**config.mk**
```make
export PLATFORM = ihp-sg13g2
export DESIGN_NAME = addr_latch_decoder
export DESIGN_NICKNAME = d
export VERILOG_FILES = /design/src/rtl/addr_latch_decoder.sv
export SDC_FILE = /design/constraint.sdc
export NUM_CORES = 1
export LEC_CHECK = 0
export ABC_CLOCK_PERIOD_IN_PS = 1200
export BUFFER_PORTS_ARGS = -buffer_cell sg13g2_buf_2
export CAP_MARGIN = 20
export CORE_MARGIN = 20
export CORE_UTILIZATION = 40
export CTS_BUF_LIST = sg13g2_buf_4 sg13g2_buf_8 sg13g2_buf_16
export DETAILED_ROUTE_END_ITERATION = 8
export GPL_TIMING_DRIVEN = 0
export PLACE_DENSITY = 0.61
export SLEW_MARGIN = 20
export SYNTH_ARGS = -nofsm -noshare
export SYNTH_HDL_FRONTEND = slang
export SYNTH_SLANG_ARGS = --single-unit
export TNS_END_PERCENT = 5
```
**constraint.sdc**
```tcl
create_clock -name _CLK -period 1.2 [get_ports _CLK]
set_input_delay 0.24 -clock _CLK [delete_from_list [all_inputs] [get_ports _CLK]]
set_output_delay 0.24 -clock _CLK [all_outputs]
set_load 0.03 [all_outputs]
```
**src/rtl/addr_latch_decoder.sv**
```systemverilog
// addr_latch_decoder
//   Multi-channel clocked address decoder. Every channel has 2**ADDR_W
//   registered output lines selected by one shared address. Per-channel
//   active-low strobes qualify a write. A global mode selects one of:
//   addressable latch, demultiplexer, timed one-shot pulse, or clear.
//
// Parameters
//   ADDR_W    : address width, N = 2**ADDR_W lines per channel (1..5)
//   CHANNELS  : number of independent channels (1..8)
//   PULSE_LEN : one-shot high time in clock cycles (1..255)
//
// Ports
//   _CLK   in  1            clock, rising edge
//   _RESET in  1            synchronous active-high reset
//   _A     in  ADDR_W       shared line address
//   _D     in  CHANNELS     data bit per channel
//   _G     in  CHANNELS     active-low strobe per channel
//   _MODE  in  2            00 latch, 01 demux, 10 pulse, 11 clear
//   _Q     out CHANNELS*N   registered lines, channel c line a at c*N+a
//   _BUSY  out CHANNELS     one-shot running per channel
module addr_latch_decoder #(
  parameter int ADDR_W    = 2,
  parameter int CHANNELS  = 2,
  parameter int PULSE_LEN = 4
) (
  input  logic                             _CLK,
  input  logic                             _RESET,
  input  logic [ADDR_W-1:0]                _A,
  input  logic [CHANNELS-1:0]              _D,
  input  logic [CHANNELS-1:0]              _G,
  input  logic [1:0]                       _MODE,
  output logic [CHANNELS*(2**ADDR_W)-1:0]  _Q,
  output logic [CHANNELS-1:0]              _BUSY
);

  localparam int N     = 2 ** ADDR_W;
  localparam int CNT_W = $clog2(PULSE_LEN + 1);
  localparam logic [CNT_W-1:0] CNT_LOAD = CNT_W'(PULSE_LEN);
  localparam logic [CNT_W-1:0] CNT_ONE  = CNT_W'(1);

  typedef enum logic [1:0] {
    MODE_LATCH = 2'b00,
    MODE_DEMUX = 2'b01,
    MODE_PULSE = 2'b10,
    MODE_CLEAR = 2'b11
  } mode_e;

  logic [CHANNELS*N-1:0]            q_r;
  logic [CHANNELS*N-1:0]            q_nxt_s;
  logic [CHANNELS-1:0]              busy_r;
  logic [CHANNELS-1:0]              busy_nxt_s;
  logic [CHANNELS-1:0][CNT_W-1:0]   cnt_r;
  logic [CHANNELS-1:0][CNT_W-1:0]   cnt_nxt_s;
  // Previous strobe level; 0 after reset so a strobe held low through
  // reset release is not mistaken for a fresh edge.
  logic [CHANNELS-1:0]              hist_r;
  logic [N-1:0]                     sel_s;
  mode_e                            mode_s;

  assign _Q    = q_r;
  assign _BUSY = busy_r;

  // Next-state computation for all channels' lines, counters and busy flags.
  always_comb begin
    q_nxt_s    = q_r;
    busy_nxt_s = busy_r;
    cnt_nxt_s  = cnt_r;
    sel_s      = {{(N-1){1'b0}}, 1'b1} << _A;
    mode_s     = mode_e'(_MODE);
    for (int c = 0; c < CHANNELS; c++) begin
      case (mode_s)
        MODE_LATCH: begin
          // Leaving pulse mode aborts the timer but keeps the line level.
          cnt_nxt_s[c]  = '0;
          busy_nxt_s[c] = 1'b0;
          if (!_G[c]) begin
            q_nxt_s[c*N + int'(_A)] = _D[c];
          end else begin
            q_nxt_s[c*N +: N] = q_r[c*N +: N];
          end
        end
        MODE_DEMUX: begin
          cnt_nxt_s[c]  = '0;
          busy_nxt_s[c] = 1'b0;
          if (!_G[c]) begin
            q_nxt_s[c*N +: N] = sel_s & {N{_D[c]}};
          end else begin
            q_nxt_s[c*N +: N] = q_r[c*N +: N];
          end
        end
        MODE_PULSE: begin
          if (!_G[c] && hist_r[c]) begin
            // Fresh edge (also a retrigger): move the pulse to the new
            // line in one step so there is neither gap nor overlap.
            q_nxt_s[c*N +: N] = sel_s;
            cnt_nxt_s[c]      = CNT_LOAD;
            busy_nxt_s[c]     = 1'b1;
          end else if (cnt_r[c] != '0) begin
            cnt_nxt_s[c] = cnt_r[c] - CNT_ONE;
            if (cnt_r[c] == CNT_ONE) begin
              // Only the pulsed line can be high here: the edge cleared
              // the rest and nothing else writes in pulse mode.
              q_nxt_s[c*N +: N] = '0;
              busy_nxt_s[c]     = 1'b0;
            end else begin
              busy_nxt_s[c] = 1'b1;
            end
          end else begin
            cnt_nxt_s[c] = '0;
          end
        end
        MODE_CLEAR: begin
          q_nxt_s[c*N +: N] = '0;
          cnt_nxt_s[c]      = '0;
          busy_nxt_s[c]     = 1'b0;
        end
        default: begin
          q_nxt_s[c*N +: N] = '0;
          cnt_nxt_s[c]      = '0;
          busy_nxt_s[c]     = 1'b0;
        end
      endcase
    end
  end

  // State registers with synchronous reset; history always tracks the strobe.
  always_ff @(posedge _CLK) begin
    if (_RESET) begin
      q_r    <= '0;
      busy_r <= '0;
      cnt_r  <= '0;
      hist_r <= '0;
    end else begin
      q_r    <= q_nxt_s;
      busy_r <= busy_nxt_s;
      cnt_r  <= cnt_nxt_s;
      hist_r <= _G;
    end
  end

endmodule

```
==> results of run 1 <==
## power breakdown
group / switching, mW / internal (mW) / total (mW)
Combinational: 0.0674 / 0.0455 / 0.113
Sequential: 0.00644 / 0.829 / 0.835
Clock: 0.146 / 0.158 / 0.304
Total: 0.220 / 1.03 / 1.25
## cell type report
cell class | instances | area share
buffer | 1 | 0.0108
clock buffer | 5 | 0.0334
clock inverter | 2 | 0.00500
inverter | 7 | 0.0175
multi-input combinational | 89 | 0.389
sequential | 18 | 0.405
tie | 18 | 0.0600
timing repair buffer | 19 | 0.0784
## stage by stage
stage | instances | utilization | power [mW] | hold slack (ns) | worst slack [ns]
after global routing | 159 | 0.507 | 1.30 | 0.233 | 0.253
after CTS | 159 | 0.507 | 1.26 | 0.216 | 0.295
after floorplan | 133 | - | 0.917 | 0.280 | 0.355
after detailed placement | 152 | 0.488 | 0.957 | 0.291 | 0.0984
final | 159 | 0.507 | 1.25 | 0.226 | 0.300
after global placement | 151 | 0.486 | 0.954 | 0.290 | 0.231
## metal layers
| layer | global-route usage | share of wire | vias up |
|---|---|---|---|
| Metal1 | - | - | 483 |
| Metal2 | 0.116 | 0.57 | 376 |
| Metal3 | 0.0650 | 0.41 | 17 |
| Metal4 | 0 | 0.017 | 0 |
| Metal5 | 0 | 0 | - |
## flip-flops by register name (all words and copies together), names as in the netlist
register  count
hist_r        2
_Q            8
cnt_r         6
_BUSY         2
## synthesized netlist by cell type
library cell	n	area, um^2
o21ai_1	17	154
nor3_1	3	27.2
buf_8	1	23.6
a22oi_1	7	75.9
nor4_1	1	10.9
or2_2	1	10.9
nor2_2	2	21.8
and2_1	6	54.4
tiehi	1	7.26
nand2_1	10	72.6
nor2b_2	1	12.7
nand2b_1	4	36.3
dfrbpq_1	18	882
nand3b_1	1	12.7
nor2_1	10	72.6
a21oi_1	8	72.6
nand3_1	6	54.4
nor2b_1	3	27.2
inv_1	7	38.1
or2_1	3	27.2
nor3_2	1	16.3
mux2_1	4	72.6
nand2b_2	1	14.5
## final timing paths
check,start,endpoint,slack (ns),cells past startpoint
max,_MODE[0],_Q[1],0.30,6
max reg2reg,hist_r[1],_Q[4],0.36,4
min,_RESET,hist_r[1],0.23,2
min reg2reg,_Q[3],_Q[3],0.30,2
## cells by family after synthesis
logic type	after synthesis	synth area share
AND/OR/NAND/NOR	53	0.262
AO/OA/AOI/OAI	32	0.168
flip-flops	18	0.490
buffers and inverters	8	0.0343
multiplexers	4	0.0404
other	1	0.00404
==> results.toml, run 1 <==
[global_route]
grt_pass1_wl_mm = 5.28
grt-ovfl-total = 0
antenna_found_initial = 0
grt_start_max_net_pins = 9
grt_pass1_vias = 880
grt_use_total = 0.0436

[pwr]
powerDensity_nw_per_um2 = 575
p_leak_nw = 139
vdd_drop_max_v = 0.00380

[sta]
finalMaxSlewViolations = 0
final.setup.tns_ns = 0
fin_skew_ns = 0.00406
hold_violations = 0
slew_headroom = 0.912
fmax_ghz = 1.11
drv_fanout = 0
post-route-period-util = 0.750
finalCriticalPeriod_ns = 0.900
rsz0062_at_grt = "no"
setup_viol_count_final = 0
worst_pin_slew_ns = 0.219

[detailed_routing]
wl_metal2_mm = 1.86
vias = 876
wirelength_mm = 3.25
dr.pass1.iters = 4
wl_metal3_mm = 1.33
drtIter0Drc = 41
wire_per_inst_um = 20.5
drc_errors = 0
ant_nets = 0
via_per_inst = 5.51
metal4_wirelength_um = 56

[finish]
multiInputGateArea_um2 = 847
syn_to_final_growth_pct = 21.0
final_cell_mix = "18 x dfrbpq_1, 18 x tiehi, 18 x buf_2, 17 x o21ai_1"
fillers = 264
design_area_um2 = 2180
seq_area_um2 = 882
nNetsFinal = 169
drive_gt1_frac = 0.189
antennaDiodeCount = 0

[worst_setup_path]
critPathArrivalTime_ns = 0.96
path_max_fanout = 8
crit_chain = "buf_8 -> buf_1 -> nand2b_2 -> nor3_2 -> a22oi_1 -> o21ai_1"
crit_buf_inv = 2
end_kind = "flip-flop"
slowest_stage = "nand2b_2"
worstPathRequired_ns = 1.26
crit_family = "simple AND/OR/NAND/NOR gates"
critPathKind = "in -> reg"
start_kind = "input port"
max_stage_delay_ns = 0.16

[clocking]
clock-sinks = 18
clockRootBuffer = "buf_4"
h-tree-depth = 2
cts_tree = "done"
clk_pin_slew_ns = 0.04
cts_hold_buf = 0
cts_buffers = 5
cts-resized-gates = 0
post-cts-setup-buffers = 0
clockBufferDepth = 2
clkLatencyLatePin_ns = 0.19

[synthesis]
ys_ff_latch = 18
synthCells = 116
ys_warn_count = 1
syn-mean-instance-area_um2 = 15.5
syn_area_um2 = 1800
ys_types = 23
synth.yosys.seq_area_share = 0.490

[placed_design]
numPortBuffers = 18
dpl-instance-area_um2 = 2090
hpwlAfterDp_mm = 2.58
gp_congestion = 0.490

[die]
die_area_um2 = 11500
core_um2 = 4290
chipHeight_um = 107
taps = 0
rows = 17
die_w_um = 107
start_util = 0.419
boundaryPins = 20

[worst_hold_path]
hp-class = "in -> reg"

[outcome]
status = "completed"

[flow_run]
maxCapViolCount = 0
No activity file was read; power rests on OpenSTA's default activity.
==> run 2, diff against run 1 <==
--- a/config.mk
+++ b/config.mk
@@ -5,7 +5,7 @@
 export SDC_FILE = /design/constraint.sdc
 export NUM_CORES = 1
 export LEC_CHECK = 0
-export ABC_CLOCK_PERIOD_IN_PS = 1200
+export ABC_CLOCK_PERIOD_IN_PS = 800
 export BUFFER_PORTS_ARGS = -buffer_cell sg13g2_buf_2
 export CAP_MARGIN = 20
 export CORE_MARGIN = 20
@@ -13,7 +13,7 @@
 export CTS_BUF_LIST = sg13g2_buf_4 sg13g2_buf_8 sg13g2_buf_16
 export DETAILED_ROUTE_END_ITERATION = 8
 export GPL_TIMING_DRIVEN = 0
-export PLACE_DENSITY = 0.61
+export PLACE_DENSITY = 0.64
 export SLEW_MARGIN = 20
 export SYNTH_ARGS = -nofsm -noshare
 export SYNTH_HDL_FRONTEND = slang
==> constraint.sdc (replaced) <==
create_clock -name _CLK -period 0.8 [get_ports _CLK]
set_input_delay 0.16 -clock _CLK [delete_from_list [all_inputs] [get_ports _CLK]]
set_output_delay 0.16 -clock _CLK [all_outputs]
set_load 0.03 [all_outputs]
==> run 2 against run 1 <==
Net effect: worst setup slack worse by 0.29 ns; first-iteration DRC count is 4.9% higher; global-route usage is 0.24 points lower; sequential power is 50% higher; sequential share of layout area is 0.57 points lower; clock power is 47% higher; register-to-register slack worse by 0.35 ns; via count is 0.91% higher; final area is 1.4% higher; count of clock-buffer cells in the layout stayed put; cell count is 1.3% higher; largest cell class unchanged; largest power group unchanged.
==> results.toml, run 2 (synthesis gave the netlist of run 1 again) <==
[pwr]
vdd_drop_max_v = 0.00701
p_leak_nw = 140
powerDensity_nw_per_um2 = 847
p_total_mw = 1.87

[clocking]
clkLatencyLatePin_ns = 0.19
clk_pin_slew_ns = 0.04
clockBufferDepth = 2
clockRootBuffer = "buf_4"
cts_tree = "done"
h-tree-depth = 2
cts_buffers = 5
clock-sinks = 18
cts_hold_buf = 0

[global_route]
grt-ovfl-total = 0
antenna_found_initial = 0
grt_start_max_net_pins = 9
grt_pass1_wl_mm = 4.88
grt_use_total = 0.0411
grt_pass1_vias = 870

[sta]
setup_viol_count_final = 0
worst_pin_slew_ns = 0.227
drv_fanout = 0
setup_slack_ns = 0.00602
post-route-period-util = 0.992
finalCriticalPeriod_ns = 0.794
slew_headroom = 0.910
fmax_ghz = 1.26
final.setup.tns_ns = 0
fin_skew_ns = 0.00397
finalMaxSlewViolations = 0
rsz0062_at_grt = "yes"
hold_violations = 0

[die]
boundaryPins = 20
taps = 0
rows = 17
start_util = 0.419
die_w_um = 107
core_um2 = 4290
die_area_um2 = 11500
chipHeight_um = 107

[placed_design]
post-place-ws_ns = -0.208
hpwlAfterDp_mm = 2.54
gp_congestion = 0.517
numPortBuffers = 18

[worst_setup_path]
max_stage_delay_ns = 0.18
critPathArrivalTime_ns = 0.85
crit_family = "simple AND/OR/NAND/NOR gates"
reg2reg_from = "hist_r[1]"
worstPathRequired_ns = 0.86
critPathKind = "reg -> reg"
slowest_stage = "dfrbpq_1"
crit_chain = "nor2b_2 -> mux2_1 -> nand3_1 -> a22oi_1"
rrSetupSlack_ns = 0.006
path_max_fanout = 5
start_kind = "flip-flop"
end_kind = "flip-flop"
startpoint = "hist_r[1]"
crit_buf_inv = 0

[detailed_routing]
wirelength_mm = 3.19
via_per_inst = 5.49
drtIter0Drc = 43
drc_errors = 0
wire_per_inst_um = 19.8
ant_nets = 0
metal4_wirelength_um = 27
wl_metal3_mm = 1.37
dr.pass1.iters = 4
vias = 884
wl_metal2_mm = 1.80

[finish]
largest_reg_flops = 8
antennaDiodeCount = 0
nNetsFinal = 171
drive_gt1_frac = 0.211
final_cell_mix = "19 x buf_2, 18 x dfrbpq_1, 18 x tiehi, 17 x o21ai_1"
syn_to_final_growth_pct = 22.7
final_common_cell = "buf_2"

[worst_hold_path]
min_from = "_RESET"
hp-class = "in -> reg"

[flow_run]
maxCapViolCount = 0

[outcome]
status = "completed"
[run 2: cell count changes in the layout (fill, tap and decap cells not counted), sizes merged]
cell  before  now
buf       25   27
[run 2: worst paths after layout]
path | to | cells past startpoint
max | _Q[6] | 4
min | hist_r[1] | 2
min reg2reg | _Q[3] | 2
max reg2reg | _Q[6] | 4
[run 2: worst register-to-register path, stage by stage, from the launching register on]
cell      delay (ns)
dfrbpq_1        0.18
nor2b_2         0.18
mux2_1          0.14
nand3_1         0.08
a22oi_1         0.08
[run 2: final cells by class]
type	count	area, um^2
fillers	253	2080
flip-flops and latches	18	882
multi-input cells	89	855
repair buffers	21	194
tie cells	18	131
clock buffers	5	72.6
inverters	7	38.1
plain buffers	1	23.6
clock inverters	2	10.9
[run 2: power breakdown]
part	switching [mW]	internal (mW)
registers	0.00925	1.24
clock network	0.209	0.237
logic	0.102	0.0695
[run 2: per-stage QoR]
step / hold WS, ns / instance area (um^2) / utilization / std cells
floorplan: 0.213 / 1920 / - / 133
global placement: 0.291 / 2080 / 0.486 / 151
detailed placement: 0.295 / 2090 / 0.488 / 152
CTS: 0.155 / 2200 / 0.512 / 161
global route: 0.157 / 2210 / 0.515 / 161
finish: 0.163 / 2210 / 0.515 / 161
[run 2: what timing repair did]
action	4_1_cts	5_1_grt
hold endpoints to repair	0	0
setup buffers	2	0
pin swaps	9	0
resized for setup	0	3
setup endpoints to repair	5	11
[run 2: layer usage]
layer | global-route usage | vias up | part of all wire
Metal2 | 0.105 | 391 | 0.56
Metal3 | 0.0650 | 8 | 0.43
Metal1 | - | 485 | -
Metal4 | 0 | 0 | 0.0085
Metal5 | 0 | - | 0
==> run 3, diff against run 2 <==
--- a/config.mk
+++ b/config.mk
@@ -5,7 +5,7 @@
 export SDC_FILE = /design/constraint.sdc
 export NUM_CORES = 1
 export LEC_CHECK = 0
-export ABC_CLOCK_PERIOD_IN_PS = 800
+export ABC_CLOCK_PERIOD_IN_PS = 900
 export BUFFER_PORTS_ARGS = -buffer_cell sg13g2_buf_2
 export CAP_MARGIN = 20
 export CORE_MARGIN = 20
@@ -13,7 +13,7 @@
 export CTS_BUF_LIST = sg13g2_buf_4 sg13g2_buf_8 sg13g2_buf_16
 export DETAILED_ROUTE_END_ITERATION = 8
 export GPL_TIMING_DRIVEN = 0
-export PLACE_DENSITY = 0.64
+export PLACE_DENSITY = 0.61
 export SLEW_MARGIN = 20
 export SYNTH_ARGS = -nofsm -noshare
 export SYNTH_HDL_FRONTEND = slang
==> constraint.sdc (replaced) <==
create_clock -name _CLK -period 0.9 [get_ports _CLK]
set_input_delay 0.18 -clock _CLK [delete_from_list [all_inputs] [get_ports _CLK]]
set_output_delay 0.18 -clock _CLK [all_outputs]
set_load 0.03 [all_outputs]
==> run 3 against run 2 <==
Net effect: clock power shrank 9.0%; register-to-register slack better by 0.07 ns; sequential share of layout area grew 0.36 points.
==> results.toml, run 3 (synthesis gave the netlist of run 1 again) <==
[pwr]
p_seq_frac = 0.666
p_comb_frac = 0.090
p_sw_mw = 0.294
powerDensity_nw_per_um2 = 764
p_total_mw = 1.67
switching_share = 0.176
vdd_drop_max_v = 0.00508
clkPwrFrac = 0.243
p_leak_nw = 139
p_int_mw = 1.38

[finish]
nNetsFinal = 170
final_cell_mix = "18 x dfrbpq_1, 18 x tiehi, 18 x buf_2, 17 x o21ai_1, 10 x nor2_1"
syn_to_final_growth_pct = 21.6
largest_reg_flops = 8
antennaDiodeCount = 0
finalNonFillerCells = 160
drive_gt1_frac = 0.194

[worst_setup_path]
critPathKind = "in -> reg"
crit_buf_inv = 2
critPathArrivalTime_ns = 0.90
max_stage_delay_ns = 0.16
end_kind = "flip-flop"
start_kind = "input port"
crit_chain = "buf_8 -> buf_1 -> nand2b_2 -> nor3_2 -> a22oi_1 -> o21ai_1"
slowest_stage = "nand2b_2"
path_max_fanout = 8
worstPathRequired_ns = 0.96
crit_family = "simple AND/OR/NAND/NOR gates"

[flow_run]
maxCapViolCount = 0

[sta]
hold_violations = 0
fmax_ghz = 1.19
final.setup.tns_ns = 0
finalCriticalPeriod_ns = 0.842
finalMaxSlewViolations = 0
fin_skew_ns = 0.00439
slew_headroom = 0.913
drv_fanout = 0
setup_viol_count_final = 0
rsz0062_at_grt = "no"
worst_pin_slew_ns = 0.219
post-route-period-util = 0.935

[die]
chipHeight_um = 107
die_area_um2 = 11500
rows = 17
die_w_um = 107
core_um2 = 4290
taps = 0
start_util = 0.419
boundaryPins = 20

[clocking]
clock-sinks = 18
clkLatencyLatePin_ns = 0.19
clockBufferDepth = 2
cts_tree = "done"
h-tree-depth = 2
cts_buffers = 5
clk_pin_slew_ns = 0.04
clockRootBuffer = "buf_4"

[placed_design]
hpwlAfterDp_mm = 2.58
dpl.cell_count = 152
numPortBuffers = 18
gp_congestion = 0.490

[detailed_routing]
wirelength_mm = 3.25
dr.pass1.iters = 4
drc_errors = 0
ant_nets = 0
via_per_inst = 5.51
vias = 881
wire_per_inst_um = 20.3
drtIter0Drc = 41

[worst_hold_path]
hp-class = "in -> reg"

[global_route]
grt_start_max_net_pins = 9
grt-ovfl-total = 0
antenna_found_initial = 0
grt_pass1_wl_mm = 5.28
grt_use_total = 0.0436
grt_pass1_vias = 880

[outcome]
status = "completed"
==> run 3: area by class of cell <==
class | instances | area, um^2
buffer | 1 | 23.6
fill | 263 | 2100
tie | 18 | 131
timing repair buffer | 20 | 178
inverter | 7 | 38.1
clock buffer | 5 | 72.6
sequential | 18 | 882
clock inverter | 2 | 10.9
multi-input combinational | 89 | 851
==> run 3: timing repair <==
action | 4_1_cts | 5_1_grt
hold buffers | 0 | 0
endpoints found under the hold margin | 0 | 0
setup buffers | 0 | 1
gates resized for setup | 0 | 1
endpoints found under the setup margin | 0 | 5
==> run 3: per-layer routing <==
layer | up-vias | GRT usage | wire, um
Metal1 | 486 | - | -
Metal2 | 383 | 0.116 | 1880
Metal3 | 12 | 0.0650 | 1330
Metal4 | 0 | 0 | 36
Metal5 | - | 0 | 0
==> run 3: path summary, 6_finish.rpt <==
kind	from	endpoint	slack, ns	cells after the start
setup / recovery	_MODE[0]	_Q[1]	0.06	6
hold / removal	_RESET	hist_r[1]	0.17	2
setup reg to reg	hist_r[1]	_Q[4]	0.08	4
hold reg to reg	_Q[3]	_Q[3]	0.30	2
==> run 3: metrics by stage <==
stage / utilization / cell area (um^2) / worst slack, ns / hold slack (ns)
finish: 0.510 / 2190 / 0.0582 / 0.166
global placement: 0.486 / 2080 / -0.00895 / 0.290
detailed placement: 0.488 / 2090 / -0.142 / 0.291
floorplan: - / 1920 / 0.115 / 0.233
CTS: 0.507 / 2180 / 0.0371 / 0.156
global route: 0.510 / 2190 / 0.00431 / 0.173
==> run 3: worst reg2reg max path: stages (launching register included) <==
cell and delay (ns):
dfrbpq_1 0.19, nor2b_2 0.18, mux2_1 0.14, nand3_1 0.09, a22oi_1 0.09
==> run 3: power groups by stage <==
stage	clock, mW	sequential (mW)	combinational, mW
final	0.406	1.11	0.151
after global routing	0.457	1.11	0.167
after CTS	0.423	1.11	0.150
after detailed placement	0	1.13	0.150
after global placement	0	1.13	0.146
after floorplan	0	1.14	0.0850
